**src/rtl/div_seq_ctrl.sv**
```systemverilog
// Sequencing controller for the 4-bit calculator divider: button entry of
// numerator/denominator, start/done handshake, result display, error handling.
module div_seq_ctrl #(
    parameter int W       = 4,
    parameter int TO_W    = 6,
    parameter int BLINK_W = 3
) (
    input  logic         clk,
    input  logic         rst,
    input  logic         up,
    input  logic         down,
    input  logic         ok,
    output logic [W-1:0] div_a,
    output logic [W-1:0] div_b,
    output logic         div_start,
    input  logic         div_done,
    input  logic [W-1:0] div_q,
    input  logic [W-1:0] div_r,
    output logic [W-1:0] leds,
    output logic [2:0]   phase,
    output logic         err
);

    typedef enum logic [2:0] {
        ST_NUM = 3'd0,
        ST_DEN = 3'd1,
        ST_RUN = 3'd2,
        ST_QUO = 3'd3,
        ST_REM = 3'd4,
        ST_ERR = 3'd5
    } state_t;

    localparam logic [W-1:0]       ZERO_W    = {W{1'b0}};
    localparam logic [W-1:0]       ONE_W     = {{(W-1){1'b0}}, 1'b1};
    localparam logic [W-1:0]       ALL1_W    = {W{1'b1}};
    localparam logic [TO_W-1:0]    TO_ZERO   = {TO_W{1'b0}};
    localparam logic [TO_W-1:0]    TO_ONE    = {{(TO_W-1){1'b0}}, 1'b1};
    localparam logic [TO_W-1:0]    TO_MAX    = {TO_W{1'b1}};
    localparam logic [BLINK_W-1:0] BL_ZERO   = {BLINK_W{1'b0}};
    localparam logic [BLINK_W-1:0] BL_ONE    = {{(BLINK_W-1){1'b0}}, 1'b1};
    localparam logic [BLINK_W-1:0] BL_MAX    = {BLINK_W{1'b1}};

    // Modular increment/decrement of an operand; inc and dec are mutually exclusive.
    function automatic logic [W-1:0] step_val(input logic [W-1:0] v,
                                              input logic inc,
                                              input logic dec);
        logic [W-1:0] res;
        if (inc) begin
            res = v + ONE_W;
        end else if (dec) begin
            res = v - ONE_W;
        end else begin
            res = v;
        end
        return res;
    endfunction

    state_t             state_r;
    state_t             state_nx_s;
    logic               start_nx_s;
    logic [2:0]         sync1_r;
    logic [2:0]         sync2_r;
    logic [2:0]         prev_r;
    logic [2:0]         press_s;
    logic               ok_press_s;
    logic               up_press_s;
    logic               dn_press_s;
    logic [W-1:0]       num_r;
    logic [W-1:0]       den_r;
    logic [W-1:0]       q_r;
    logic [W-1:0]       r_r;
    logic [TO_W-1:0]    to_cnt_r;
    logic [BLINK_W-1:0] blink_cnt_r;
    logic               blink_on_r;
    logic               div_start_r;

    // Button synchronizers plus a delayed copy for falling-edge press detection.
    always_ff @(posedge clk or negedge rst) begin
        if (!rst) begin
            sync1_r <= 3'b111;
            sync2_r <= 3'b111;
            prev_r  <= 3'b111;
        end else begin
            sync1_r <= {ok, down, up};
            sync2_r <= sync1_r;
            prev_r  <= sync2_r;
        end
    end

    // Press events; ok has priority, simultaneous up+down cancel each other.
    always_comb begin
        press_s    = prev_r & ~sync2_r;
        ok_press_s = press_s[2];
        up_press_s = press_s[0] & ~press_s[1] & ~press_s[2];
        dn_press_s = press_s[1] & ~press_s[0] & ~press_s[2];
    end

    // State register.
    always_ff @(posedge clk or negedge rst) begin
        if (!rst) begin
            state_r <= ST_NUM;
        end else begin
            state_r <= state_nx_s;
        end
    end

    // Next-state decode and start request.
    always_comb begin
        state_nx_s = ST_NUM;
        start_nx_s = 1'b0;
        case (state_r)
            ST_NUM: begin
                if (ok_press_s) begin
                    state_nx_s = ST_DEN;
                end else begin
                    state_nx_s = ST_NUM;
                end
            end
            ST_DEN: begin
                if (ok_press_s) begin
                    if (den_r == ZERO_W) begin
                        state_nx_s = ST_ERR;
                    end else begin
                        state_nx_s = ST_RUN;
                        start_nx_s = 1'b1;
                    end
                end else begin
                    state_nx_s = ST_DEN;
                end
            end
            ST_RUN: begin
                // A done arriving in the final timeout cycle still completes the divide.
                if (div_done) begin
                    state_nx_s = ST_QUO;
                end else if (to_cnt_r == TO_MAX) begin
                    state_nx_s = ST_ERR;
                end else begin
                    state_nx_s = ST_RUN;
                end
            end
            ST_QUO: begin
                if (ok_press_s) begin
                    state_nx_s = ST_REM;
                end else begin
                    state_nx_s = ST_QUO;
                end
            end
            ST_REM: begin
                if (ok_press_s) begin
                    state_nx_s = ST_NUM;
                end else begin
                    state_nx_s = ST_REM;
                end
            end
            ST_ERR: begin
                if (ok_press_s) begin
                    state_nx_s = ST_NUM;
                end else begin
                    state_nx_s = ST_ERR;
                end
            end
            default: begin
                state_nx_s = ST_NUM;
            end
        endcase
    end

    // Operand registers, edited only in their own entry state.
    always_ff @(posedge clk or negedge rst) begin
        if (!rst) begin
            num_r <= ZERO_W;
            den_r <= ZERO_W;
        end else begin
            if ((state_r == ST_NUM) && !ok_press_s) begin
                num_r <= step_val(num_r, up_press_s, dn_press_s);
            end else begin
                num_r <= num_r;
            end
            if ((state_r == ST_DEN) && !ok_press_s) begin
                den_r <= step_val(den_r, up_press_s, dn_press_s);
            end else begin
                den_r <= den_r;
            end
        end
    end

    // Result capture, start pulse and RUN timeout counter.
    always_ff @(posedge clk or negedge rst) begin
        if (!rst) begin
            q_r         <= ZERO_W;
            r_r         <= ZERO_W;
            to_cnt_r    <= TO_ZERO;
            div_start_r <= 1'b0;
        end else begin
            div_start_r <= start_nx_s;
            if ((state_r == ST_RUN) && div_done) begin
                q_r <= div_q;
                r_r <= div_r;
            end else begin
                q_r <= q_r;
                r_r <= r_r;
            end
            if (state_r == ST_RUN) begin
                to_cnt_r <= to_cnt_r + TO_ONE;
            end else begin
                to_cnt_r <= TO_ZERO;
            end
        end
    end

    // Error blink: held at the all-ones phase outside ERR, toggles every 2^BLINK_W cycles inside.
    always_ff @(posedge clk or negedge rst) begin
        if (!rst) begin
            blink_cnt_r <= BL_ZERO;
            blink_on_r  <= 1'b1;
        end else if (state_r == ST_ERR) begin
            blink_cnt_r <= blink_cnt_r + BL_ONE;
            if (blink_cnt_r == BL_MAX) begin
                blink_on_r <= ~blink_on_r;
            end else begin
                blink_on_r <= blink_on_r;
            end
        end else begin
            blink_cnt_r <= BL_ZERO;
            blink_on_r  <= 1'b1;
        end
    end

    // Display and status decode of registered state.
    always_comb begin
        leds = ZERO_W;
        err  = 1'b0;
        case (state_r)
            ST_NUM:  leds = num_r;
            ST_DEN:  leds = den_r;
            ST_RUN:  leds = ZERO_W;
            ST_QUO:  leds = q_r;
            ST_REM:  leds = r_r;
            ST_ERR: begin
                err = 1'b1;
                if (blink_on_r) begin
                    leds = ALL1_W;
                end else begin
                    leds = ZERO_W;
                end
            end
            default: leds = ZERO_W;
        endcase
    end

    assign phase     = state_r;
    assign div_a     = num_r;
    assign div_b     = den_r;
    assign div_start = div_start_r;

endmodule

```
**config.mk**
```make
export PLATFORM = asap7
export DESIGN_NAME = div_seq_ctrl
export DESIGN_NICKNAME = d
export VERILOG_FILES = /design/src/rtl/div_seq_ctrl.sv
export SDC_FILE = /design/constraint.sdc
export NUM_CORES = 1
export LEC_CHECK = 0
export BUFFER_PORTS_ARGS = -buffer_cell BUFx3_ASAP7_75t_R
export CORE_ASPECT_RATIO = 0.8
export CORE_MARGIN = 1
export CORE_UTILIZATION = 62
export CORNER = TC
export CTS_CLUSTER_DIAMETER = 30
export DETAILED_ROUTE_END_ITERATION = 12
export GPL_ROUTABILITY_DRIVEN = 0
export PLACE_DENSITY = 0.92
export SLEW_MARGIN = 20
export SYNTH_ARGS = -nofsm -noshare
export SYNTH_HDL_FRONTEND = slang
export SYNTH_SLANG_ARGS = --single-unit
```
**constraint.sdc**
```tcl
# times in ps, capacitances in fF
create_clock -name clk -period 577 [get_ports clk]
set_input_delay 115.4 -clock clk [delete_from_list [all_inputs] [get_ports clk]]
set_output_delay 115.4 -clock clk [all_outputs]
set_load 1 [all_outputs]
```
# Yosys cells after proc, flatten, opt, wreduce, memory -nomap -nowiden

Cells that the tools add are included.

Flip-flop bits (word level): 39
Bits of input ports: 14
Output and inout port bits: 17
Logic and storage cells: 68

Add/subtract/negate cells: 6
Equality and inequality tests: 8
Multiplexer cells: 23
Bitwise logic cells: 10
Reduce and logical (&&, ||, !) cells: 9

Operators with widths:

| kind                                                  | count |
|---|---|
| two-way mux 3 bit                                     | 8 |
| two-way mux 4 bit                                     | 5 |
| case mux 4 bit (5 select lines)                       | 1 |
| case mux 3 bit (6 select lines)                       | 1 |
| == test 3 bit, second input constant                  | 3 |
| adder 4 x 1 -> 4 bit, second input constant           | 2 |
| subtractor 4 x 1 -> 4 bit, second input constant      | 2 |
| two-way mux 1 bit                                     | 7 |
| adder 6 x 1 -> 6 bit, second input constant           | 1 |
| == test 3 x 2 -> 1 bit, second input constant         | 2 |
| == test 6 bit, second input constant                  | 1 |
| two-way mux 6 bit                                     | 1 |
| AND 1 bit                                             | 4 |
| zero test 4 bit                                       | 1 |
| inverter 1 bit                                        | 4 |
| AND reduction 2 bit                                   | 2 |
| adder 3 x 1 -> 3 bit, second input constant           | 1 |
| AND 3 bit                                             | 1 |
| == test 3 x 1 -> 1 bit, second input constant         | 1 |
| logical AND 1 bit                                     | 3 |
| zero test 3 bit                                       | 1 |
| inverter 3 bit                                        | 1 |
| inequality test 2 x 1 -> 1 bit, second input constant | 1 |
| nonzero test 2 bit                                    | 1 |
| zero test 1 bit                                       | 1 |

# Longest topological paths before layout

Gate-level depths: netlist of run 1.

Depth in word-level cells: 7
Gate-level depth with buffers: 9
Depth with buffers taken out: 8

# Worst setup path before layout of run 1

Ideal clock, no wire load.

Path kind: flip-flop to output port
Start: register state_r[2] (netlist: phase[2])
End: output port leds[2]
Data arrival time: 191.6 ps
Data required time: 461.6 ps
Slack: 270.0 ps
Cell stages (with the launch flop): 5
Buffers on the path: 1
Cell sequence: DFFASRHQNx1 > BUFx2 > NAND2x1 > OAI22x1 > AO221x1

Cells in the longest elaborated chain, start to end: 2
Elaborated cells on any way between the ends: 6
Classes of those cells: eq/ne: 4; mux: 1; reduce/logical: 1

RTL lines:

| element                               | RTL line | source |
|---|---|---|
| start: declaration                    | 58       | `state_t state_r;` |
| start signal: assignment              | 103      | `state_r <= state_nx_s;` |
| == test 3 bit (tied with other cells) | 233      | `case (state_r)` |
| case mux 4 bit (5 select lines) *     | 233      |  |
| end: declaration                      | 19       | `output logic [W-1:0] leds,` |

Mark *: on every way between the ends. The rest lies on a longest branch, timed or not.

# Worst setup path in the final report of run 1

Start: register state_r[2] (netlist: phase[2])
End: output port leds[0]

The elaborated chain is that of the path after synthesis.

==> results of run 1 <==
[cell usage after synthesis (4+ instances only)]
cell	count
AO21x1	11
NOR2x1	10
NAND2x1	12
OA21x2	13
OA211x2	4
XNOR2x1	4
OAI22x1	5
OR3x1	7
AND2x2	8
AND3x1	13
DFFASRHQNx1	39
INVx1	25
[worst max-delay path by stage]
stage,cells past startpoint,slack (ps),end
floorplan,4,270,leds[2]
global placement,6,213,leds[0]
detailed placement,6,207,leds[0]
CTS,6,144,leds[0]
global route,6,129,leds[0]
finish,6,142,leds[0]
[placed cells by master, fill, tap and decap left out, types with 2 or more instances in the layout]
master	instances
OR4x1	2
BUFx3	30
OAI21x1	3
AND2x2	8
TIEHIx1	39
OAI22x1	5
AND5x1	3
AND3x1	13
OA21x2	13
INVx1	25
OR3x1	7
XNOR2x1	4
FAx1	2
INVx4	2
AO221x1	3
BUFx8	2
NOR2x1	10
DFFASRHQNx1	39
AO21x1	11
NAND2x1	12
XOR2x2	3
AO32x1	3
OA211x2	4
OR2x2	2
BUFx2	6
XNOR2x2	3
[layer usage]
layer | wire [um] | track usage (%) | vias to the layer above
M3 | 238 | 15.2 | 155
M7 | 0 | 0 | -
M5 | 16 | 2.59 | 0
M4 | 60 | 2.93 | 20
M1 | - | - | 732
M6 | 0 | 0 | 0
M2 | 181 | 19.0 | 1080
[registers in the layout, indices dropped and copies added, names as in the netlist]
name	count
sync1_r	3
blink_cnt_r	3
q_r	4
blink_on_r	1
phase	3
div_b	4
div_a	4
to_cnt_r	6
sync2_r	3
prev_r	3
r_r	4
div_start	1
[area by class of cell]
class                   instances  area, um2  share of cell area (%)
inverters                      28       1.33                    3.75
tie cells                      39       1.71                    4.82
clock buffers                   8      0.787                    2.23
well taps                      44       1.28                    3.63
repair buffers                 30       2.62                    7.42
flip-flops and latches         39       14.8                    41.8
multi-input cells             118       12.9                    36.4
[power by group]
part	internal, mW	leakage (nW)	switching [mW]	total [mW]
Clock	0.0220	0.887	0.0247	0.0467
Combinational	0.0859	15.6	0.0669	0.153
Sequential	0.0987	6.59	0.0357	0.134
Total	0.207	23.1	0.127	0.334
[cells by family (layout without fill, tap and decap cells)]
group           Yosys count  after routing
fa+ha+maj                 2              2
compound gates           45             45
buf+inv                  35             66
other cells               1             39
flops                    39             39
simple gates             61             61
xor+xnor                 10             10
[critical path: cells and delay by family (launching register included)]
family | cells | cell delay [ps]
simple gates | 1 | 33
compound gates | 3 | 68
buf+inv | 2 | 50
flops | 1 | 114
[metrics by stage]
| stage | worst slack, ps | hold slack, ps | area [um2] |
|---|---|---|---|
| final | 142 | 42.7 | 35.4 |
| after global routing | 129 | 42.9 | 35.4 |
| after CTS | 144 | 42.8 | 35.4 |
| after detailed placement | 207 | 47.1 | 34.6 |
| after global placement | 213 | 46.9 | 34.6 |
| after floorplan | 270 | 46.6 | 31.4 |
==> key figures, run 1 <==
Outcome
  – Status: complete, no violations

STA
  – Worst slew pin tran: 146 ps
  – Relative slew slack: 54.4%
  – Slew Viols, Final: 0
  – Minimum clock period: 435 ps
  – Setup violations, final: 0
  – Setup TNS: 0 ps
  – Clk_skew: 5.31 ps
  – Final hold violations: 0
  – Fmax: 2.30 GHz
  – Period Utilization, post-route: 75.4%
  – Unrepaired setup endpoints after global routing: no

Synthesis
  – Yosys top cell by area: DFFASRHQNx1
  – Synth top area share: 49.6%
  – Post-synthesis adder-cell area fraction: 1.37%
  – Area contributors post-synth: DFFASRHQNx1, OA21x2, AND3x1, INVx1, NAND2x1
  – Syn_area_per_cell: 0.154 um2
  – Synth unique cells: 35
  – Register area share after synthesis: 49.6%
  – Xor/xnor share of the synthesized area: 5.58%
  – FFs w/ async S/R, synth: 100%
  – Seq cells post-synth: 39
  – Top FF cell, synth: DFFASRHQNx1
  – Main combinational cell family by area after synthesis: simple AND/OR/NAND/NOR gates
  – Simple-gate share of the synthesized area: 18.9%
  – Compound-Gate Fraction of Synth Area: 17.3%
  – Synthesized area: 29.8 um2
  – Synthesized instance count: 193
  – Ys Warns: 1

Placed design
  – HPWL after DPL: 379 um
  – Cells after DPL: 298
  – # port buffers: 30

Routing
  – Starting DRT DRC Count: 52
  – Overall via count from detail_route: 1987
  – Antenna Nets Post-Route: 0
  – Routed WL: 496 um
  – First-pass DRT Iterations: 3
  – Drt drc: 0
  – Avg Vias per Cell: 6.49
  – WL/cell: 1.62 um

Floorplan
  – Die Area: 79.9 um2
  – Initial Util: 64.9%
  – Num rows: 22
  – Core Box Area: 45.9 um2
  – Num ports: 31
  – DIE HEIGHT: 8.20 um
  – Die span in x: 9.75 um

Critical path
  – Crit path largest cell delay: 114 ps
  – Crit path launch: phase[2]$_DFF_PN0_
  – R2R setup slack: 283 ps
  – Worst r2r src: prev_r[2]$_DFF_PN1_
  – Worst R2R End: div_b[2]$_DFFE_PN0P_
  – Critical Path Sink Type: primary output
  – Type of origin of the critical path: register
  – WS Path Type: reg -> out
  – R2r worst-path depth: 8
  – Worst-path maximum fanout: 14
  – Max stage delay cell, worst path: DFFASRHQNx1
  – CP Cell Sequence: INVx2 > NAND2x1 > OAI21x1 > AO21x1 > AO32x1 > BUFx3
  – Data required time at the worst endpoint: 462 ps
  – Worst Path Arrival: 320 ps

Cells and area
  – Net count, final: 277
  – Final core occ: 77.1%
  – Fillers: 233
  – ANT cells: 0
  – Area Overhead vs Synth: 18.7%
  – Ratio of cells with drive above 1 in the final layout: 29.8%
  – Fin cells: 306

CTS
  – Clock Pin Slew Worst Setup and Hold Paths: 34 ps
  – Post-CTS Hold Buffers: 0
  – CTS tree: done
  – Post-CTS Setup Repair Bufs: 0
  – Resize count post-CTS: 0
  – Clock buffer depth: 2
  – CTS sink cnt: 39
  – Clk root buf: BUFx2
  – H-tree Lvls: 2
  – CTS Buf Count: 5
  – Skew-Pair Late Insertion Delay: 53 ps

Hold path
  – Hold EP: sync2_r[2]$_DFF_PN1_
  – Worst hold stages: 1
  – Tightest Hold Check Type: reg -> reg
  – HP Start: sync1_r[2]$_DFF_PN1_

Global route
  – Total grt overflow: 0
  – Total track usage: 8.08%
  – First-pass GRT wire length: 831 um
  – Largest net degree at the start of global routing: 40
  – Vias in the first global route: 1805

Power and ir drop
  – Worst vdd ir: 3.78 mV
  – Power Total: 334 uW
  – Leakage: 23.1 nW
  – P per Cell Area: 9440 nW/um2

Run
  – Maxcap violations: 0
Note: power is estimated with default switching activity, not from simulation.
==> run 2: changes to the inputs <==
- CORE_UTILIZATION: 62 -> 52
- PLACE_DENSITY: 0.92 -> 0.83
- clock period: 577 -> 367 ps (I/O delays scaled with it)
==> run 2 against run 1 <==
  * Setup slack got worse by 130 ps
  * Flip-flop and latch count is the same
  * Combinational power grew 73%
  * Sequential power rose by 46%
  * Largest power group unchanged
==> key figures, run 2 (synthesis results as in run 1) <==
Power and ir drop
  – Power share of the combinational group: 50.7% (+4.9 points)
  – Flop pwr share: 37.5% (-2.8 points)
  – Clock power frac: 11.8% (-2.2 points)
  – P per Cell Area: 14600 nW/um2 (+55%)
  – Leakage: 23.6 nW (+2.0%)
  – Worst vdd ir: 3.79 mV (+0.30%)
  – Pint: 317 uW (+53%)
  – Switching share of total power: 39.4% (+1.3 points)
  – Psw: 206 uW (+62%)

Critical path
  – Type of origin of the critical path: register
  – Worst Path Arrival: 281 ps (-38 ps)
  – Worst Setup EP: leds[0]
  – R2r worst-path depth: 8 (unchanged)
  – WS Path Type: reg -> out
  – Worst r2r src: sync2_r[1]$_DFF_PN1_
  – R2R setup slack: 72 ps (-210 ps)
  – Worst R2R End: div_a[2]$_DFFE_PN0P_
  – Data required time at the worst endpoint: 294 ps (-168 ps)
  – Worst-path maximum fanout: 11 (-3)
  – Critical Path Sink Type: primary output
  – Crit path launch: phase[2]$_DFF_PN0_

Cells and area
  – Most frequent cells in the layout: DFFASRHQNx1, TIEHIx1, BUFx3
  – Ratio of cells with drive above 1 in the final layout: 30.8% (+1.1 points)
  – Biggest register: to_cnt_r
  – Final Instance Area: 35.8 um2 (+1.1%)
  – ANT cells: 0 (unchanged)
  – Max FFs per register: 6 (unchanged)
  – Final core occ: 65.5% (-12 points)
  – Net count, final: 281 (+1.4%)
  – Area Overhead vs Synth: 20.0%

Routing
  – Overall via count from detail_route: 2040 (+2.7%)
  – M3 wire len: 251 um (+5.5%)
  – M2 wire length: 193 um (+6.6%)
  – Starting DRT DRC Count: 44 (-15%)
  – First-pass DRT Iterations: 4 (+1)
  – Routed WL: 520 um (+4.8%)
  – M4 wire len: 56 um (-6.7%)
  – Avg Vias per Cell: 6.50 (about the same)
  – Antenna Nets Post-Route: 0 (unchanged)
  – Drt drc: 0 (unchanged)
  – WL/cell: 1.66 um (+2.2%)

Floorplan
  – Initial Util: 54.6% (-10 points)
  – Num rows: 24 (+9.1%)
  – DIE HEIGHT: 8.77 um (+7.0%)
  – Die Area: 91.7 um2 (+15%)
  – Num ports: 31 (unchanged)
  – Die span in x: 10.5 um (+7.3%)
  – Core Box Area: 54.6 um2 (+19%)

STA
  – Clk_skew: 5.06 ps (-0.242 ps)
  – Setup violations, final: 0 (unchanged)
  – Setup TNS: 0 ps (unchanged)
  – Fmax: 2.82 GHz
  – Fin worst setup slack: 12.1 ps (-130 ps)
  – Period Utilization, post-route: 96.7%
  – Relative slew slack: 55.8% (+1.4 points)
  – Worst slew pin tran: 141 ps (-4.47 ps)
  – Slew Viols, Final: 0 (unchanged)
  – Unrepaired setup endpoints after global routing: no
  – Minimum clock period: 355 ps
  – Final hold violations: 0 (unchanged)

Placed design
  – Dpl ws: 55.5 ps (-152 ps)
  – Post-DP Area: 34.9 um2 (+0.84%)
  – # port buffers: 30 (unchanged)
  – HPWL after DPL: 389 um (+2.6%)

Hold path
  – Tightest Hold Check Type: in -> reg
  – HP Start: ok

CTS
  – Skew-Pair Late Insertion Delay: 54 ps (about the same)
  – Clock Pin Slew Worst Setup and Hold Paths: 38 ps (+4 ps)
  – Clk root buf: BUFx2
  – Post-CTS Hold Buffers: 0 (unchanged)
  – CTS sink cnt: 39 (unchanged)
  – Clock buffer depth: 2 (unchanged)
  – H-tree Lvls: 2 (unchanged)
  – CTS Buf Count: 5 (unchanged)
  – CTS tree: done

Global route
  – Total track usage: 7.36% (-0.72 points)
  – Largest net degree at the start of global routing: 40 (unchanged)
  – Total grt overflow: 0 (unchanged)
  – First-pass GRT wire length: 870 um (+4.7%)
  – Vias in the first global route: 1882 (+4.3%)

Run
  – Maxcap violations: 0 (unchanged)

Outcome
  – Status: complete, no violations
[run 2: metal layers]
metal / global-route usage, % / vias up / part of all wire [%]
M5: 2.27 / 0 / 3.7
M1: - / 740 / -
M2: 17.1 / 1138 / 37
M3: 13.9 / 142 / 48
M4: 2.86 / 20 / 11
M7: 0 / - / 0
M6: 0 / 0 / 0
[run 2: power groups by stage]
stage                     combinational (mW)  clock [mW]  sequential [mW]
after CTS                              0.266      0.0619            0.196
after global routing                   0.278      0.0659            0.199
after detailed placement               0.254           0            0.205
after global placement                 0.251           0            0.205
final                                  0.265      0.0615            0.196
after floorplan                        0.197           0            0.193
[run 2: cell type report]
cell class / instances / area, um2
Sequential cell: 39 / 14.8
Clock buffer: 6 / 0.437
Tap cell: 48 / 1.40
Tie cell: 39 / 1.71
Timing Repair Buffer: 34 / 3.09
Fill cell: 274 / 18.8
Clock inverter: 2 / 0.146
Inverter: 28 / 1.33
Multi-Input combinational cell: 118 / 12.9
[run 2: worst min-delay path by stage]
stage | endpoint | slack (ps) | depth (start not counted)
floorplan | sync2_r[0]$_DFF_PN1_ | 47 | 1
global placement | sync2_r[0]$_DFF_PN1_ | 47 | 1
detailed placement | sync2_r[2]$_DFF_PN1_ | 47 | 1
CTS | sync1_r[0]$_DFF_PN1_ | 11 | 1
global route | sync1_r[0]$_DFF_PN1_ | 5 | 1
finish | sync1_r[2]$_DFF_PN1_ | 11 | 1
[run 2: critical path, cell delays in order (launching register included)]
cell,delay [ps]
DFFASRHQNx1,82
BUFx3,40
OR3x1,36
OAI21x1,9
AO21x1,17
AO32x1,24
BUFx3,18
[run 2: what timing repair did]
action / in CTS / in global routing
setup buffers: 2 / 0
endpoints found under the setup margin: 4 / 0
resized for setup: 0 / 0
[run 2: per-stage QoR]
stage | power [mW] | hold WS (ps) | std cells
2_1_floorplan | 0.389 | 46.6 | 231
3_3_place_gp | 0.456 | 46.8 | 304
3_5_place_dp | 0.459 | 47.5 | 304
4_1_cts | 0.524 | 10.6 | 314
5_1_grt | 0.543 | 5.27 | 314
6_report | 0.523 | 10.9 | 314
==> run 3: changes to the inputs <==
- GPL_TIMING_DRIVEN: default -> 0
==> run 3 against run 2 <==
  * Design area up 1.9%
  * Die area unchanged
  * Flip-flop and latch count unchanged
  * Maximum frequency up 0.15%
  * Wire length down 2.7%
  * Final cell count up 1.6%
  * Largest power group unchanged
  * Largest cell class unchanged
  * Highest routed layer unchanged
  * Non-clock buffer count up 5
  * Sequential share of layout area down 0.78 points
  * Critical path depth unchanged
  * Count of clock-buffer cells in the layout up 2
  * Worst hold slack better by 1.5 ps
==> key figures, run 3 (synthesis results as in run 1) <==
CTS
  – Post-CTS Setup Repair Bufs: 0 (-2)
  – CTS sink cnt: 39 (unchanged)
  – Resize count post-CTS: 0 (unchanged)
  – CTS Buf Count: 5 (unchanged)
  – Post-CTS Hold Buffers: 0 (unchanged)
  – Clk root buf: BUFx2
  – Skew-Pair Late Insertion Delay: 54 ps (about the same)
  – Clock buffer depth: 2 (unchanged)
  – CTS tree: done
  – H-tree Lvls: 2 (unchanged)
  – Clock Pin Slew Worst Setup and Hold Paths: 36 ps (-2 ps)

Routing
  – Routed WL: 506 um (-2.7%)
  – Overall via count from detail_route: 2014 (-1.3%)
  – First-pass DRT Iterations: 4 (unchanged)
  – Avg Vias per Cell: 6.31 (-2.8%)
  – Drt drc: 0 (unchanged)
  – Starting DRT DRC Count: 60 (+36%)
  – WL/cell: 1.59 um (-4.2%)
  – Antenna Nets Post-Route: 0 (unchanged)

Cells and area
  – Multi-input gate area: 12.9 um2 (unchanged)
  – Max FFs per register: 6 (unchanged)
  – Final core occ: 66.7% (+1.3 points)
  – Fin cells: 319 (+1.6%)
  – Net count, final: 286 (+1.8%)
  – Biggest register: to_cnt_r
  – Area Overhead vs Synth: 22.3%
  – Area occupied by registers: 14.8 um2 (unchanged)
  – Final Instance Area: 36.4 um2 (+1.9%)
  – Most frequent cells in the layout: DFFASRHQNx1, TIEHIx1, BUFx3
  – ANT cells: 0 (unchanged)
  – Fillers: 284 (+3.6%)
  – Ratio of cells with drive above 1 in the final layout: 32.1% (+1.3 points)

Global route
  – Total track usage: 7.27% (-0.085 points)
  – First-pass GRT wire length: 856 um (-1.6%)
  – Total grt overflow: 0 (unchanged)
  – Vias in the first global route: 1879 (-0.16%)
  – Largest net degree at the start of global routing: 40 (unchanged)

STA
  – Minimum clock period: 354 ps (-0.540 ps)
  – Unrepaired setup endpoints after global routing: no
  – Slew Viols, Final: 0 (unchanged)
  – Period Utilization, post-route: 96.5% (-0.15 points)
  – Setup TNS: 0 ps (unchanged)
  – Final hold violations: 0 (unchanged)
  – Final hold slack: 12.4 ps (+1.51 ps)
  – Setup violations, final: 0 (unchanged)
  – Worst slew pin tran: 129 ps (-12.1 ps)
  – Fmax: 2.82 GHz (+0.15%)
  – Fin worst setup slack: 12.7 ps (+0.540 ps)
  – Clk_skew: 4.95 ps (-0.112 ps)
  – Relative slew slack: 59.6% (+3.8 points)

Critical path
  – R2R setup slack: 69 ps (-3 ps)
  – WS Path Type: reg -> out
  – CP Cell Sequence: BUFx6f > INVx4 > AND2x2 > AND3x1 > AO221x1 > BUFx3
  – Critical path buffers and inverters: 3 (+1)
  – Worst R2R End: div_a[2]$_DFFE_PN0P_
  – Max stage delay cell, worst path: DFFASRHQNx1
  – Type of origin of the critical path: register
  – Cell depth of the worst setup path: 6 (unchanged)
  – Critical Path Sink Type: primary output
  – Worst Setup EP: leds[2]
  – Crit path launch: phase[0]$_DFF_PN0_
  – Crit path largest cell delay: 79 ps (-3 ps)
  – Data required time at the worst endpoint: 294 ps (about the same)
  – Worst Path Arrival: 281 ps (about the same)
  – Worst-path maximum fanout: 10 (-1)
  – Crit path max-delay family: flip-flops
  – R2r worst-path depth: 9 (+1)
  – Worst r2r src: sync2_r[1]$_DFF_PN1_

Floorplan
  – Die Area: 91.7 um2 (unchanged)
  – Initial Util: 54.6% (unchanged)
  – DIE HEIGHT: 8.77 um (unchanged)
  – Core Box Area: 54.6 um2 (unchanged)
  – Die span in x: 10.5 um (unchanged)
  – Num ports: 31 (unchanged)
  – Num rows: 24 (unchanged)

Power and ir drop
  – Worst vdd ir: 3.42 mV (-9.7%)
  – Leakage: 24.8 nW (+4.9%)
  – P per Cell Area: 14900 nW/um2 (+1.8%)
  – Power Total: 542 uW (+3.7%)

Placed design
  – HPWL after DPL: 385 um (-0.95%)
  – Cells after DPL: 309 (+1.6%)
  – # port buffers: 30 (unchanged)
  – Post-DP Area: 35.5 um2 (+1.7%)
  – Dpl ws: 68.1 ps (+12.6 ps)

Outcome
  – Status: complete, no violations

Hold path
  – Tightest Hold Check Type: in -> reg

Run
  – Maxcap violations: 0 (unchanged)
==> run 3: layer usage <==
layer  routed length, um  vias to the layer above  GRT usage, %
M2                   196                     1112          16.6
M6                     0                        0             0
M4                    50                       24          2.55
M5                    20                        0          2.92
M3                   237                      127          13.7
M7                     0                        -             0
M1                     -                      751             -
==> run 3: worst min-delay path by stage <==
stage                               startpoint                    to  slack, ps  cells past startpoint
final                                       up  sync1_r[0]$_DFF_PN1_         12                      1
after global routing                      down  sync1_r[1]$_DFF_PN1_          7                      1
after CTS                                 down  sync1_r[1]$_DFF_PN1_         11                      1
after detailed placement  sync1_r[2]$_DFF_PN1_  sync2_r[2]$_DFF_PN1_         48                      1
after global placement    sync1_r[2]$_DFF_PN1_  sync2_r[2]$_DFF_PN1_         47                      1
after floorplan           sync1_r[0]$_DFF_PN1_  sync2_r[0]$_DFF_PN1_         47                      1
==> run 3: worst reg2reg max path: stages, from the launching register on <==
cell         delay (ps)
DFFASRHQNx1          79
INVx4                11
OA211x2              33
BUFx6f               21
NAND2x1              21
FAx1                 30
INVx1                14
AND3x1               24
OA21x2               23
XNOR2x1              21
==> run 3: area by class of cell <==
type	count	share of cell area, %
Timing Repair Buffer	32	7.68
Clock buffer	8	2.16
Buffer	7	2.12
Tie cell	39	4.68
Multi-Input combinational cell	118	35.3
Tap cell	48	3.84
Sequential cell	39	40.6
Inverter	28	3.64
==> run 3: report_power, final <==
group	switching [mW]	internal, mW	total, mW	leakage [nW]
Combinational	0.126	0.148	0.274	17.3
Clock	0.0403	0.0347	0.0750	0.887
Sequential	0.0383	0.155	0.193	6.59
